==> src/rtl/dot_operand_sequencer_if.sv <==
// Signal bundle between the operand sequencer, its upstream A/B stream,
// the FP dot-product unit and the downstream result consumer.
interface dot_operand_sequencer_if #(
   parameter int DATA_W = 32
);
   logic [DATA_W-1:0] s_a_tdata;
   logic [DATA_W-1:0] s_b_tdata;
   logic              s_tvalid;
   logic              s_tready;

   logic [DATA_W-1:0] mul_A;
   logic [DATA_W-1:0] mul_B;
   logic              mul_valid;
   logic              mul_acc_sign;
   logic              mul_finish;
   logic              mul_sendable;
   logic [DATA_W-1:0] mul_result;

   logic [DATA_W-1:0] m_res_tdata;
   logic              m_res_tvalid;
   logic              m_res_tready;
   logic              m_res_tlast;

   modport master (
      input  s_a_tdata, s_b_tdata, s_tvalid,
      output s_tready,
      output mul_A, mul_B, mul_valid, mul_acc_sign, mul_finish,
      input  mul_sendable, mul_result,
      output m_res_tdata, m_res_tvalid, m_res_tlast,
      input  m_res_tready
   );

   modport slave (
      output s_a_tdata, s_b_tdata, s_tvalid,
      input  s_tready,
      input  mul_A, mul_B, mul_valid, mul_acc_sign, mul_finish,
      output mul_sendable, mul_result,
      input  m_res_tdata, m_res_tvalid, m_res_tlast,
      output m_res_tready
   );
endinterface

==> src/rtl/dot_operand_sequencer.sv <==
// Splits a joint A/B operand stream into dot products of cfg_len pairs for the
// FP dot-product unit and returns each unit result on a valid/ready stream.
module dot_operand_sequencer #(
   parameter int DATA_W  = 32,
   parameter int LEN_W   = 16,
   parameter int TIMEOUT = 1024
) (
   input  logic                    aclk,
   input  logic                    areset,
   input  logic                    cfg_start,
   input  logic [LEN_W-1:0]        cfg_len,
   input  logic [LEN_W-1:0]        cfg_num_dots,
   dot_operand_sequencer_if.master bus,
   output logic                    busy,
   output logic                    err_cfg,
   output logic                    err_timeout
);

   localparam int                WAIT_W    = (TIMEOUT > 1) ? $clog2(TIMEOUT) : 1;
   localparam logic [WAIT_W-1:0] WAIT_LAST = WAIT_W'(TIMEOUT - 1);

   typedef enum logic [1:0] {
      S_IDLE,
      S_FEED,
      S_DRAIN,
      S_OUT
   } state_t;

   state_t            r_state;
   state_t            w_state_nxt;

   logic [LEN_W-1:0]  r_len;
   logic [LEN_W-1:0]  r_num_dots;
   logic [LEN_W-1:0]  r_elem_cnt;
   logic [LEN_W-1:0]  r_dot_cnt;
   logic [WAIT_W-1:0] r_wait_cnt;

   logic [DATA_W-1:0] r_mul_a;
   logic [DATA_W-1:0] r_mul_b;
   logic              r_mul_valid;
   logic              r_mul_acc_sign;
   logic              r_mul_finish;
   logic [DATA_W-1:0] r_res_tdata;
   logic              r_res_tvalid;
   logic              r_res_tlast;
   logic              r_err_cfg;

   logic              w_cfg_ok;
   logic              w_s_tready;
   logic              w_s_hs;
   logic              w_last_pair;
   logic              w_last_dot;
   logic              w_res_hs;
   logic              w_timeout;

   // elem_cnt may reach len (one past the last index), so the compare below
   // never needs the counter to wrap even for len = 2^LEN_W-1.
   always_comb begin
      w_cfg_ok    = (cfg_len != '0) && (cfg_num_dots != '0);
      w_s_tready  = (r_state == S_FEED) && (r_elem_cnt < r_len);
      w_s_hs      = w_s_tready && bus.s_tvalid;
      w_last_pair = (r_elem_cnt == (r_len - LEN_W'(1)));
      w_last_dot  = (r_dot_cnt == (r_num_dots - LEN_W'(1)));
      w_res_hs    = (r_state == S_OUT) && bus.m_res_tready;
      w_timeout   = (r_state == S_DRAIN) && !bus.mul_sendable && (r_wait_cnt == WAIT_LAST);
   end

   always_ff @(posedge aclk) begin
      if (areset) r_state <= S_IDLE;
      else        r_state <= w_state_nxt;
   end

   // NOTE: every combinational output gets a default before the case, so no
   // path through the block leaves it unassigned and no latch is inferred.
   always_comb begin
      w_state_nxt = r_state;
      unique case (r_state)
         S_IDLE:  if (cfg_start && w_cfg_ok) w_state_nxt = S_FEED;
         S_FEED:  if (w_s_hs && w_last_pair) w_state_nxt = S_DRAIN;
         S_DRAIN: begin
            // A result arriving on the timeout cycle still wins.
            if (bus.mul_sendable) w_state_nxt = S_OUT;
            else if (w_timeout)   w_state_nxt = S_IDLE;
         end
         S_OUT:   if (w_res_hs) w_state_nxt = w_last_dot ? S_IDLE : S_FEED;
         default: w_state_nxt = S_IDLE;
      endcase
   end

   // NOTE: sequential state uses non-blocking assignments only, so every
   // register samples the pre-edge value of the others regardless of order.
   // The synchronous reset also clears the data buses, not just control.
   always_ff @(posedge aclk) begin
      if (areset) begin
         r_len          <= '0;
         r_num_dots     <= '0;
         r_elem_cnt     <= '0;
         r_dot_cnt      <= '0;
         r_wait_cnt     <= '0;
         r_mul_a        <= '0;
         r_mul_b        <= '0;
         r_mul_valid    <= 1'b0;
         r_mul_acc_sign <= 1'b0;
         r_mul_finish   <= 1'b0;
         r_res_tdata    <= '0;
         r_res_tvalid   <= 1'b0;
         r_res_tlast    <= 1'b0;
         r_err_cfg      <= 1'b0;
      end else begin
         r_err_cfg      <= (r_state == S_IDLE) && cfg_start && !w_cfg_ok;
         r_mul_valid    <= w_s_hs;
         r_mul_acc_sign <= w_s_hs && (r_elem_cnt != '0);
         r_mul_finish   <= w_s_hs && w_last_pair;
         if (w_s_hs) begin
            r_mul_a <= bus.s_a_tdata;
            r_mul_b <= bus.s_b_tdata;
         end

         case (r_state)
            S_IDLE: begin
               if (cfg_start && w_cfg_ok) begin
                  r_len      <= cfg_len;
                  r_num_dots <= cfg_num_dots;
                  r_elem_cnt <= '0;
                  r_dot_cnt  <= '0;
               end
            end
            S_FEED: begin
               if (w_s_hs) begin
                  r_elem_cnt <= r_elem_cnt + LEN_W'(1);
                  if (w_last_pair) r_wait_cnt <= '0;
               end
            end
            S_DRAIN: begin
               if (bus.mul_sendable) begin
                  r_res_tdata  <= bus.mul_result;
                  r_res_tvalid <= 1'b1;
                  r_res_tlast  <= w_last_dot;
               end else begin
                  r_wait_cnt <= r_wait_cnt + WAIT_W'(1);
               end
            end
            S_OUT: begin
               if (w_res_hs) begin
                  r_res_tvalid <= 1'b0;
                  r_res_tlast  <= 1'b0;
                  if (!w_last_dot) begin
                     r_dot_cnt  <= r_dot_cnt + LEN_W'(1);
                     r_elem_cnt <= '0;
                  end
               end
            end
            default: ;
         endcase
      end
   end

   assign bus.s_tready     = w_s_tready;
   assign bus.mul_A        = r_mul_a;
   assign bus.mul_B        = r_mul_b;
   assign bus.mul_valid    = r_mul_valid;
   assign bus.mul_acc_sign = r_mul_acc_sign;
   assign bus.mul_finish   = r_mul_finish;
   assign bus.m_res_tdata  = r_res_tdata;
   assign bus.m_res_tvalid = r_res_tvalid;
   assign bus.m_res_tlast  = r_res_tlast;
   assign busy             = (r_state != S_IDLE);
   assign err_cfg          = r_err_cfg;
   assign err_timeout      = w_timeout;

endmodule

==> src/flat_wrapper.sv <==
// flat-port wrapper written by rule: the top's interface ports become plain ports
module dot_operand_sequencer_flat 
#(
   parameter int DATA_W  = 32,
   parameter int LEN_W   = 16,
   parameter int TIMEOUT = 1024
)
  (aclk, areset, cfg_start, cfg_len, cfg_num_dots, busy, err_cfg, err_timeout, bus_s_a_tdata, bus_s_b_tdata, bus_s_tvalid, bus_s_tready, bus_mul_A, bus_mul_B, bus_mul_valid, bus_mul_acc_sign, bus_mul_finish, bus_mul_sendable, bus_mul_result, bus_m_res_tdata, bus_m_res_tvalid, bus_m_res_tlast, bus_m_res_tready);
  dot_operand_sequencer_if #(.DATA_W(DATA_W)) bus_i ();
  input  logic aclk;
  input  logic areset;
  input  logic cfg_start;
  input  logic [LEN_W-1:0] cfg_len;
  input  logic [LEN_W-1:0] cfg_num_dots;
  output logic busy;
  output logic err_cfg;
  output logic err_timeout;
  input wire logic [$bits(bus_i.s_a_tdata)-1:0] bus_s_a_tdata;
  input wire logic [$bits(bus_i.s_b_tdata)-1:0] bus_s_b_tdata;
  input wire logic [$bits(bus_i.s_tvalid)-1:0] bus_s_tvalid;
  output wire logic [$bits(bus_i.s_tready)-1:0] bus_s_tready;
  output wire logic [$bits(bus_i.mul_A)-1:0] bus_mul_A;
  output wire logic [$bits(bus_i.mul_B)-1:0] bus_mul_B;
  output wire logic [$bits(bus_i.mul_valid)-1:0] bus_mul_valid;
  output wire logic [$bits(bus_i.mul_acc_sign)-1:0] bus_mul_acc_sign;
  output wire logic [$bits(bus_i.mul_finish)-1:0] bus_mul_finish;
  input wire logic [$bits(bus_i.mul_sendable)-1:0] bus_mul_sendable;
  input wire logic [$bits(bus_i.mul_result)-1:0] bus_mul_result;
  output wire logic [$bits(bus_i.m_res_tdata)-1:0] bus_m_res_tdata;
  output wire logic [$bits(bus_i.m_res_tvalid)-1:0] bus_m_res_tvalid;
  output wire logic [$bits(bus_i.m_res_tlast)-1:0] bus_m_res_tlast;
  input wire logic [$bits(bus_i.m_res_tready)-1:0] bus_m_res_tready;
  assign bus_i.s_a_tdata = bus_s_a_tdata;
  assign bus_i.s_b_tdata = bus_s_b_tdata;
  assign bus_i.s_tvalid = bus_s_tvalid;
  assign bus_s_tready = bus_i.s_tready;
  assign bus_mul_A = bus_i.mul_A;
  assign bus_mul_B = bus_i.mul_B;
  assign bus_mul_valid = bus_i.mul_valid;
  assign bus_mul_acc_sign = bus_i.mul_acc_sign;
  assign bus_mul_finish = bus_i.mul_finish;
  assign bus_i.mul_sendable = bus_mul_sendable;
  assign bus_i.mul_result = bus_mul_result;
  assign bus_m_res_tdata = bus_i.m_res_tdata;
  assign bus_m_res_tvalid = bus_i.m_res_tvalid;
  assign bus_m_res_tlast = bus_i.m_res_tlast;
  assign bus_i.m_res_tready = bus_m_res_tready;
  dot_operand_sequencer #(.DATA_W(DATA_W), .LEN_W(LEN_W), .TIMEOUT(TIMEOUT)) u_core (.aclk(aclk), .areset(areset), .cfg_start(cfg_start), .cfg_len(cfg_len), .cfg_num_dots(cfg_num_dots), .bus(bus_i), .busy(busy), .err_cfg(err_cfg), .err_timeout(err_timeout));
endmodule
==> config.mk <==
export PLATFORM = asap7
export DESIGN_NAME = dot_operand_sequencer_flat
export DESIGN_NICKNAME = d
export VERILOG_FILES = /design/src/rtl/dot_operand_sequencer_if.sv /design/src/rtl/dot_operand_sequencer.sv /design/src/flat_wrapper.sv
export SDC_FILE = /design/constraint.sdc
export NUM_CORES = 1
export LEC_CHECK = 0
export BUFFER_PORTS_ARGS = -buffer_cell BUFx2_ASAP7_75t_R
export CORE_MARGIN = 1
export CORE_UTILIZATION = 30
export CORNER = WC
export DETAILED_ROUTE_END_ITERATION = 7
export SLEW_MARGIN = 15
export SYNTH_ARGS = -nofsm -noshare
export SYNTH_HDL_FRONTEND = slang
export SYNTH_SLANG_ARGS = --single-unit
==> constraint.sdc <==
# times in ps, capacitances in fF
create_clock -name aclk -period 1690 [get_ports aclk]
set_clock_uncertainty 15 [all_clocks]
set_input_delay 507 -clock aclk [delete_from_list [all_inputs] [get_ports aclk]]
set_output_delay 507 -clock aclk [all_outputs]
set_load 0.5 [all_outputs]
==> Yosys cells after proc, flatten, opt, wreduce, memory -nomap -nowiden <==
Cells that the tools add are included.
{ "classes": {"addsub": 5, "magnitude_cmp": 1, "eq_ne": 15, "n_mux": 24, "n_reduce_logical": 29} }
{ "ops": {"columns": ["cell", "count"], "rows": [
  ["16-bit 2-to-1 mux", 6],
  ["16-bit one-hot mux with 3 select lines", 1],
  ["16-bit nonzero test", 3],
  ["16-bit by 1-bit adder with 16-bit output, second input constant", 2],
  ["16-bit equality test", 2],
  ["16-bit one-hot mux with 2 select lines", 1],
  ["16-bit by 1-bit subtractor with 16-bit output, second input constant", 2],
  ["10-bit 2-to-1 mux", 3],
  ["10-bit one-hot mux with 2 select lines", 1],
  ["16-bit less-than comparator", 1],
  ["4-bit AND reduction", 3],
  ["1-bit logical AND", 11],
  ["10-bit by 1-bit adder with 10-bit output, second input constant", 1],
  ["10-bit equality test, second input constant", 1],
  ["2-bit 2-to-1 mux", 5],
  ["2-bit by 1-bit inequality test with 1-bit output, second input constant", 4],
  ["2-bit inequality test, second input constant", 4],
  ["2-bit one-hot mux with 4 select lines", 1],
  ["2-bit nonzero test", 4],
  ["5-bit AND reduction", 1],
  ["2-bit equality test, second input constant", 2],
  ["1-bit 2-to-1 mux", 4],
  ["1-bit one-hot mux with 2 select lines", 2],
  ["2-bit AND reduction", 2],
  ["other kinds (6)", 7]
]} }
{ "word_totals": {"reg_bits": 178, "input_bits": 134, "output_inout_bits": 105, "wordCells": 89} }

==> Longest topological paths before layout <==
Gate-level depths: netlist of run 1.
{ "depth": {"depth_word": 6, "ltp_mapped": 12, "mapped_depth_nobuf": 9} }

==> Least setup slack after synthesis of run 1 <==
OpenSTA, ideal clock, no wires.
{ "synth_path": {"kind": "input port to output port", "startpoint": "input bus_mul_sendable", "endpoint": "output err_timeout", "arrival_time_ps": 627.3, "required_ps": 1168.0, "setup_slack_ps": 540.7, "path_stages": 3, "path_buffers": 1, "cell_sequence": "OR3x1 BUFx2 NOR2x1"} }
{ "synth_between": {"elab_chain_cells": 3} }
{ "synth_lines": {"columns": ["element", "line", "text"], "rows": [
  ["start: declaration", "flat_wrapper.sv:27", "input wire logic [$bits(bus_i.mul_sendable)-1:0] bus_mul_sendable;"],
  ["1-bit logical NOT", "dot_operand_sequencer.sv:65", "w_timeout = (r_state == S_DRAIN) && !bus.mul_sendable && (r_wait_cnt == WAIT_LAST);"],
  ["1-bit logical AND (2 in a row)", "dot_operand_sequencer.sv:65", null],
  ["end: declaration", "flat_wrapper.sv:17", "output logic err_timeout;"]
]} }
No other way between the ends.

==> Final worst setup path of run 1 <==
Ends and elaborated chain as after synthesis.

==> flow_summary.ini, run 1 <==
[yosys]
synthDistinctLibCells = 51
synth.avg_cell_area_um2 = 0.120
synthesis.nets = 1370
synth_compound_area_frac = 0.274
syn_inst = 1236
syn_area_um2 = 149
synth_xor_area_frac = 0.0316
synth-seq-area-share = 0.349
ys.flop_type = DFFHQNx1
synthAdderAreaFrac = 0.00177
synth-simple-area-share = 0.181
synth.yosys.warnings = 1
ys_ff_latch = 178
synth_comb_area_leader = compound AO/OA/AOI/OAI gates
async_flop_share = 0

[die]
fp.dieArea_um2 = 588
ios = 239
die_y_um = 24.3
fp.dieW_um = 24.3
core_um2 = 491
initial_core_util = 0.302
rows = 82

[detailed_routing]
firstDrtPassIters = 4
via_count = 10800
routed_wl_mm = 3.43
vias_per_cell = 7.39
drt_iter0_drc = 259
route.detailed.drc = 0
post_drt_wl_per_cell_um = 2.35
ant_nets = 0

[place]
place_hpwl_mm = 2.45
place.gp.congestion = 0.566
port_buffers = 238

[final_layout]
antenna_cells = 0
syn2layout_area_growth_pct = 9.84
drive_gt1_frac = 0.417
nets = 1421

[global_routing]
grt_pass1_wl_mm = 5.20
grtUsageTotal = 0.0695
grt_max_degree = 103
overflow = 0
grt_pass1_vias = 9593

[power_and_ir_drop]
p_leak_uw = 2.09
powerDensity_nw_per_um2 = 1680
irDropWorstVdd_mv = 0.704

[cts]
cts_tree = built
cts_setup_buffers = 0
cts_sinks = 178
cts_resized = 0
postCtsHoldBufs = 0
clk_latency_ps = 121
path_clk_slew_ps = 21
clockBufferDepth = 2
h-tree-depth = 4
cts-buffers-inserted = 17
root_buffer = BUFx8

[critical_path]
cp.arrival_ps = 697
endpoint_kind = output port
crit_fanout = 14
required_ps = 1168
crit_type = in -> out
startpoint_type = input port

[worst_hold_path]
min_path_type = reg -> reg

[sta]
drv_slew = 0
hold_ws_ps = 75.3
setup_viol = 0
hold_viol_final = 0
layout_min_cycle_time_ps = 1219
period_share = 0.722
setup_tns_ps = 0
rsz0062_at_grt = false
relSlewSlack = 0.195
tightest_slew_ps = 258
max_freq_mhz = 820

[outcome]
status = completed

[run]
maxCapViolCount = 0
-- placed cells by master, fill, tap and decap left out, types with 7 or more instances in the layout --
master      n
NAND2x1    81
OR3x1      33
OAI21x1    15
XNOR2x2    19
OR2x2      12
AOI221x1    7
INVx1     173
AND2x2     20
AND3x1     38
OA211x2   143
OR4x1      14
BUFx2     240
OA21x2     32
NOR3x1      7
NOR2x1     19
XOR2x2      7
DFFHQNx1  178
AND4x1     17
AO32x1     14
AND5x1      8
AOI21x1    13
OR5x1      10
BUFx16f    18
AO221x1    11
AO21x1     98
-- through the flow --
| stage | power, uW | util | instances | setup WS [ps] | cell area, um2 |
|---|---|---|---|---|---|
| after floorplan | 166 | - | 1236 | 541 | 149 |
| after global placement | 173 | 0.315 | 1429 | 473 | 155 |
| after detailed placement | 173 | 0.315 | 1429 | 474 | 155 |
| after CTS | 276 | 0.330 | 1459 | 474 | 162 |
| after global routing | 283 | 0.332 | 1462 | 459 | 163 |
| final | 274 | 0.332 | 1462 | 471 | 163 |
-- area by class of cell --
type / count / area (um2)
multi-input cells: 667 / 72.6
clock inverters: 11 / 1.82
fillers: 2258 / 328
inverters: 175 / 7.73
flip-flops and latches: 178 / 51.9
repair buffers: 248 / 18.9
clock buffers: 19 / 5.54
well taps: 164 / 4.78
-- cells by family after synthesis --
family	Yosys count
buffers and inverters	391
AOI/OAI and AO/OA	360
xor gates and xnor gates	29
adders and majority gates	2
DFF	178
and+or+nand+nor	276
-- final timing paths --
kind	start	to	slack [ps]	cells after the start
setup / recovery	bus_mul_sendable	err_timeout	471	4
hold / removal	u_core.r_wait_cnt[9]$_SDFFE_PP0P_	u_core.r_wait_cnt[9]$_SDFFE_PP0P_	75	1
setup reg to reg	u_core.r_state[0]$_SDFFE_PP0P_	u_core.r_elem_cnt[13]$_SDFFE_PP0P_	837	10
hold reg to reg	u_core.r_wait_cnt[9]$_SDFFE_PP0P_	u_core.r_wait_cnt[9]$_SDFFE_PP0P_	75	1
-- cells in the mapped netlist (all sizes together) (12+ instances only) --
library cell	count	area share
OA211	143	0.11
AND4	19	0.013
AO221	12	0.012
OA21	32	0.022
AND3	40	0.024
XNOR2	22	0.024
OR4	17	0.012
OR3	33	0.019
OAI21	15	0.012
BUF	216	0.11
NAND2	82	0.049
INV	175	0.052
AND2	20	0.012
AO21	102	0.060
OR2	12	0.0071
AOI21	13	0.010
NOR2	19	0.011
AO32	14	0.011
DFFHQN	178	0.35
-- power by group --
| group | internal [uW] | switching [uW] | leakage (uW) |
|---|---|---|---|
| sequential | 108 | 4.75 | 0.470 |
| combinational | 30.8 | 25.4 | 1.48 |
| clock | 58.3 | 44.6 | 0.141 |
| total | 197 | 74.8 | 2.09 |
-- critical path, cell delays in order --
cell and delay, ps:
BUFx2 28, OR3x1 87, NOR2x1 36, BUFx2 37
-- flip-flops by register name, indices dropped and copies added, names as in the netlist --
| register | cells |
|---|---|
| u_core.bus.mul_valid | 1 |
| u_core.r_dot_cnt | 16 |
| u_core.r_wait_cnt | 10 |
| u_core.r_num_dots | 16 |
| u_core.bus.mul_B | 32 |
| u_core.bus.mul_finish | 1 |
| u_core.bus.mul_A | 32 |
| u_core.r_len | 16 |
| u_core.bus.m_res_tvalid | 1 |
| u_core.r_elem_cnt | 16 |
| u_core.bus.m_res_tdata | 32 |
| u_core.bus.mul_acc_sign | 1 |
| u_core.r_state | 2 |
| u_core.err_cfg | 1 |
| u_core.bus.m_res_tlast | 1 |
-- routing by layer --
metal | wire, um | share of wire | up-vias | GRT usage
M4 | 326 | 0.095 | 108 | 0.0267
M5 | 135 | 0.039 | 0 | 0.0247
M3 | 1440 | 0.42 | 646 | 0.118
M1 | - | - | 4245 | -
M7 | 0 | 0 | - | 0
M2 | 1530 | 0.45 | 5804 | 0.174
M6 | 0 | 0 | 0 | 0
(Power assumes the default switching activity.)
==> run 2: changes to the inputs <==
==> constraint.sdc (replaced) <==
# times in ps, capacitances in fF
create_clock -name aclk -period 1035 [get_ports aclk]
set_clock_uncertainty 15 [all_clocks]
set_input_delay 310.5 -clock aclk [delete_from_list [all_inputs] [get_ports aclk]]
set_output_delay 310.5 -clock aclk [all_outputs]
set_load 0.5 [all_outputs]
==> run 2 against run 1 <==
Combinational power rose by 64%. Die area unchanged. Sequential power up 63%. Final area increased by 1.1%. Count of clock-buffer cells in the layout is 1 higher. Clock power rose by 75%. Register-to-register slack worse by 520 ps. Setup slack got worse by 370 ps. Routed wire length is 0.82% higher. Cell count is 0.41% higher.
==> flow_summary.ini, run 2 (synthesized netlist as in run 1, its figures left out) <==
[cts]
cts_sinks = 178
cts_tree = built
path_clk_slew_ps = 21
clockBufferDepth = 2
root_buffer = BUFx8
postCtsHoldBufs = 0
h-tree-depth = 4
clk_latency_ps = 120
cts-buffers-inserted = 17
cts_setup_buffers = 0
cts_resized = 0

[worst_hold_path]
whs_path_depth = 1
min_to = u_core.r_dot_cnt[15]$_SDFFE_PP0P_
min_path_type = reg -> reg
hp-start = u_core.r_dot_cnt[15]$_SDFFE_PP0P_

[sta]
tightest_slew_ps = 237
relSlewSlack = 0.259
setup_tns_ps = 0
max_freq_mhz = 1070
setup_viol = 0
period_share = 0.902
drv_slew = 0
hold_viol_final = 0
layout_min_cycle_time_ps = 933
rsz0062_at_grt = false
hold_ws_ps = 73.8

[global_routing]
m4_usage = 0.0262
grt_use_m3 = 0.121
grt_use_m2 = 0.174
grtUsageTotal = 0.0696
grt_pass1_vias = 9686
grt_max_degree = 90
overflow = 0
grt.busiest_layer = M2
grt_pass1_wl_mm = 5.18

[place]
port_buffers = 238
place.gp.congestion = 0.560
place_hpwl_mm = 2.49

[die]
rows = 82
die_y_um = 24.3
initial_core_util = 0.302
ios = 239
core_um2 = 491
fp.dieW_um = 24.3
fp.dieArea_um2 = 588

[detailed_routing]
firstDrtPassIters = 4
routed_wl_mm = 3.46
via_count = 10800
vias_per_cell = 7.35
route.detailed.drc = 0
post_drt_wl_per_cell_um = 2.36
ant_nets = 0
drt_iter0_drc = 290

[critical_path]
endpoint_kind = output port
r2r_slack_ps = 315
required_ps = 710
r2r-start = u_core.r_state[1]$_SDFFE_PP0P_
r2r_end = u_core.bus.mul_A[7]$_SDFFE_PP0P_
crit_type = reg -> out
reg2regPathDepth = 9
cp.arrival_ps = 608
crit_fanout = 11
startpoint_type = flip-flop

[power_and_ir_drop]
irDropWorstVdd_mv = 1.26
p_leak_uw = 2.11
powerDensity_nw_per_um2 = 2780

[final_layout]
antenna_cells = 0
final_common_cell = BUFx2
drive_gt1_frac = 0.419
syn2layout_area_growth_pct = 11.1
fillers = 2231
nets = 1426
final_cell_mix = BUFx2, DFFHQNx1, INVx1, OA211x2, AO21x1

[run]
maxCapViolCount = 0

[outcome]
status = completed
-- run 2: changes by cell type in the layout (fill, tap and decap cells not counted), sizes merged --
cell	delta
BUF	+6
CKINVDC	+4
INV	-4
-- run 2: where the power goes --
part,leakage [uW],switching [uW],internal (uW)
clock,0.153,76.3,104
combinational,1.49,42.0,51.2
sequential,0.470,7.39,177
-- run 2: worst max path at each step --
stage	slack, ps	cells past startpoint	startpoint	endpoint
global placement	165	7	cfg_num_dots[6]	u_core.r_len[10]$_SDFFE_PP0P_
global route	74	7	u_core.r_state[1]$_SDFFE_PP0P_	bus_s_tready
CTS	100	7	u_core.r_state[1]$_SDFFE_PP0P_	bus_s_tready
finish	102	7	u_core.r_state[1]$_SDFFE_PP0P_	bus_s_tready
floorplan	191	11	cfg_num_dots[6]	u_core.r_elem_cnt[3]$_SDFFE_PP0P_
detailed placement	165	7	cfg_num_dots[6]	u_core.r_len[13]$_SDFFE_PP0P_
-- run 2: area by class of cell --
type,instances,area (um2),share of cell area
clock buffer,20,5.98,0.0362
clock inverter,11,2.80,0.0170
inverter,175,7.73,0.0468
multi-input combinational,667,72.6,0.439
sequential,178,51.9,0.314
tap,164,4.78,0.0290
timing repair buffer,253,19.3,0.117
-- run 2: critical path: stages (launching register included) --
cell and delay [ps]:
DFFHQNx1 127, INVx1 82, AO211x2 49, AO221x1 46
AO32x1 43, AO21x1 56, INVx3 42, BUFx2 39
-- run 2: through the flow --
step / total power [uW] / std cells / instance area [um2] / setup WS, ps / util
3_3_place_gp: 281 / 1433 / 155 / 165 / 0.316
5_1_grt: 474 / 1468 / 165 / 74.1 / 0.336
6_report: 459 / 1468 / 165 / 102 / 0.336
3_5_place_dp: 282 / 1433 / 155 / 165 / 0.316
4_1_cts: 460 / 1464 / 164 / 100 / 0.334
2_1_floorplan: 270 / 1236 / 149 / 191 / -
-- run 2: layer usage --
layer / share of wire / wire, um / vias to the layer above
M1: - / - / 4256
M2: 0.44 / 1510 / 5779
M3: 0.43 / 1490 / 656
M4: 0.095 / 328 / 104
M5: 0.036 / 125 / 0
M6: 0 / 0 / 0
M7: 0 / 0 / -
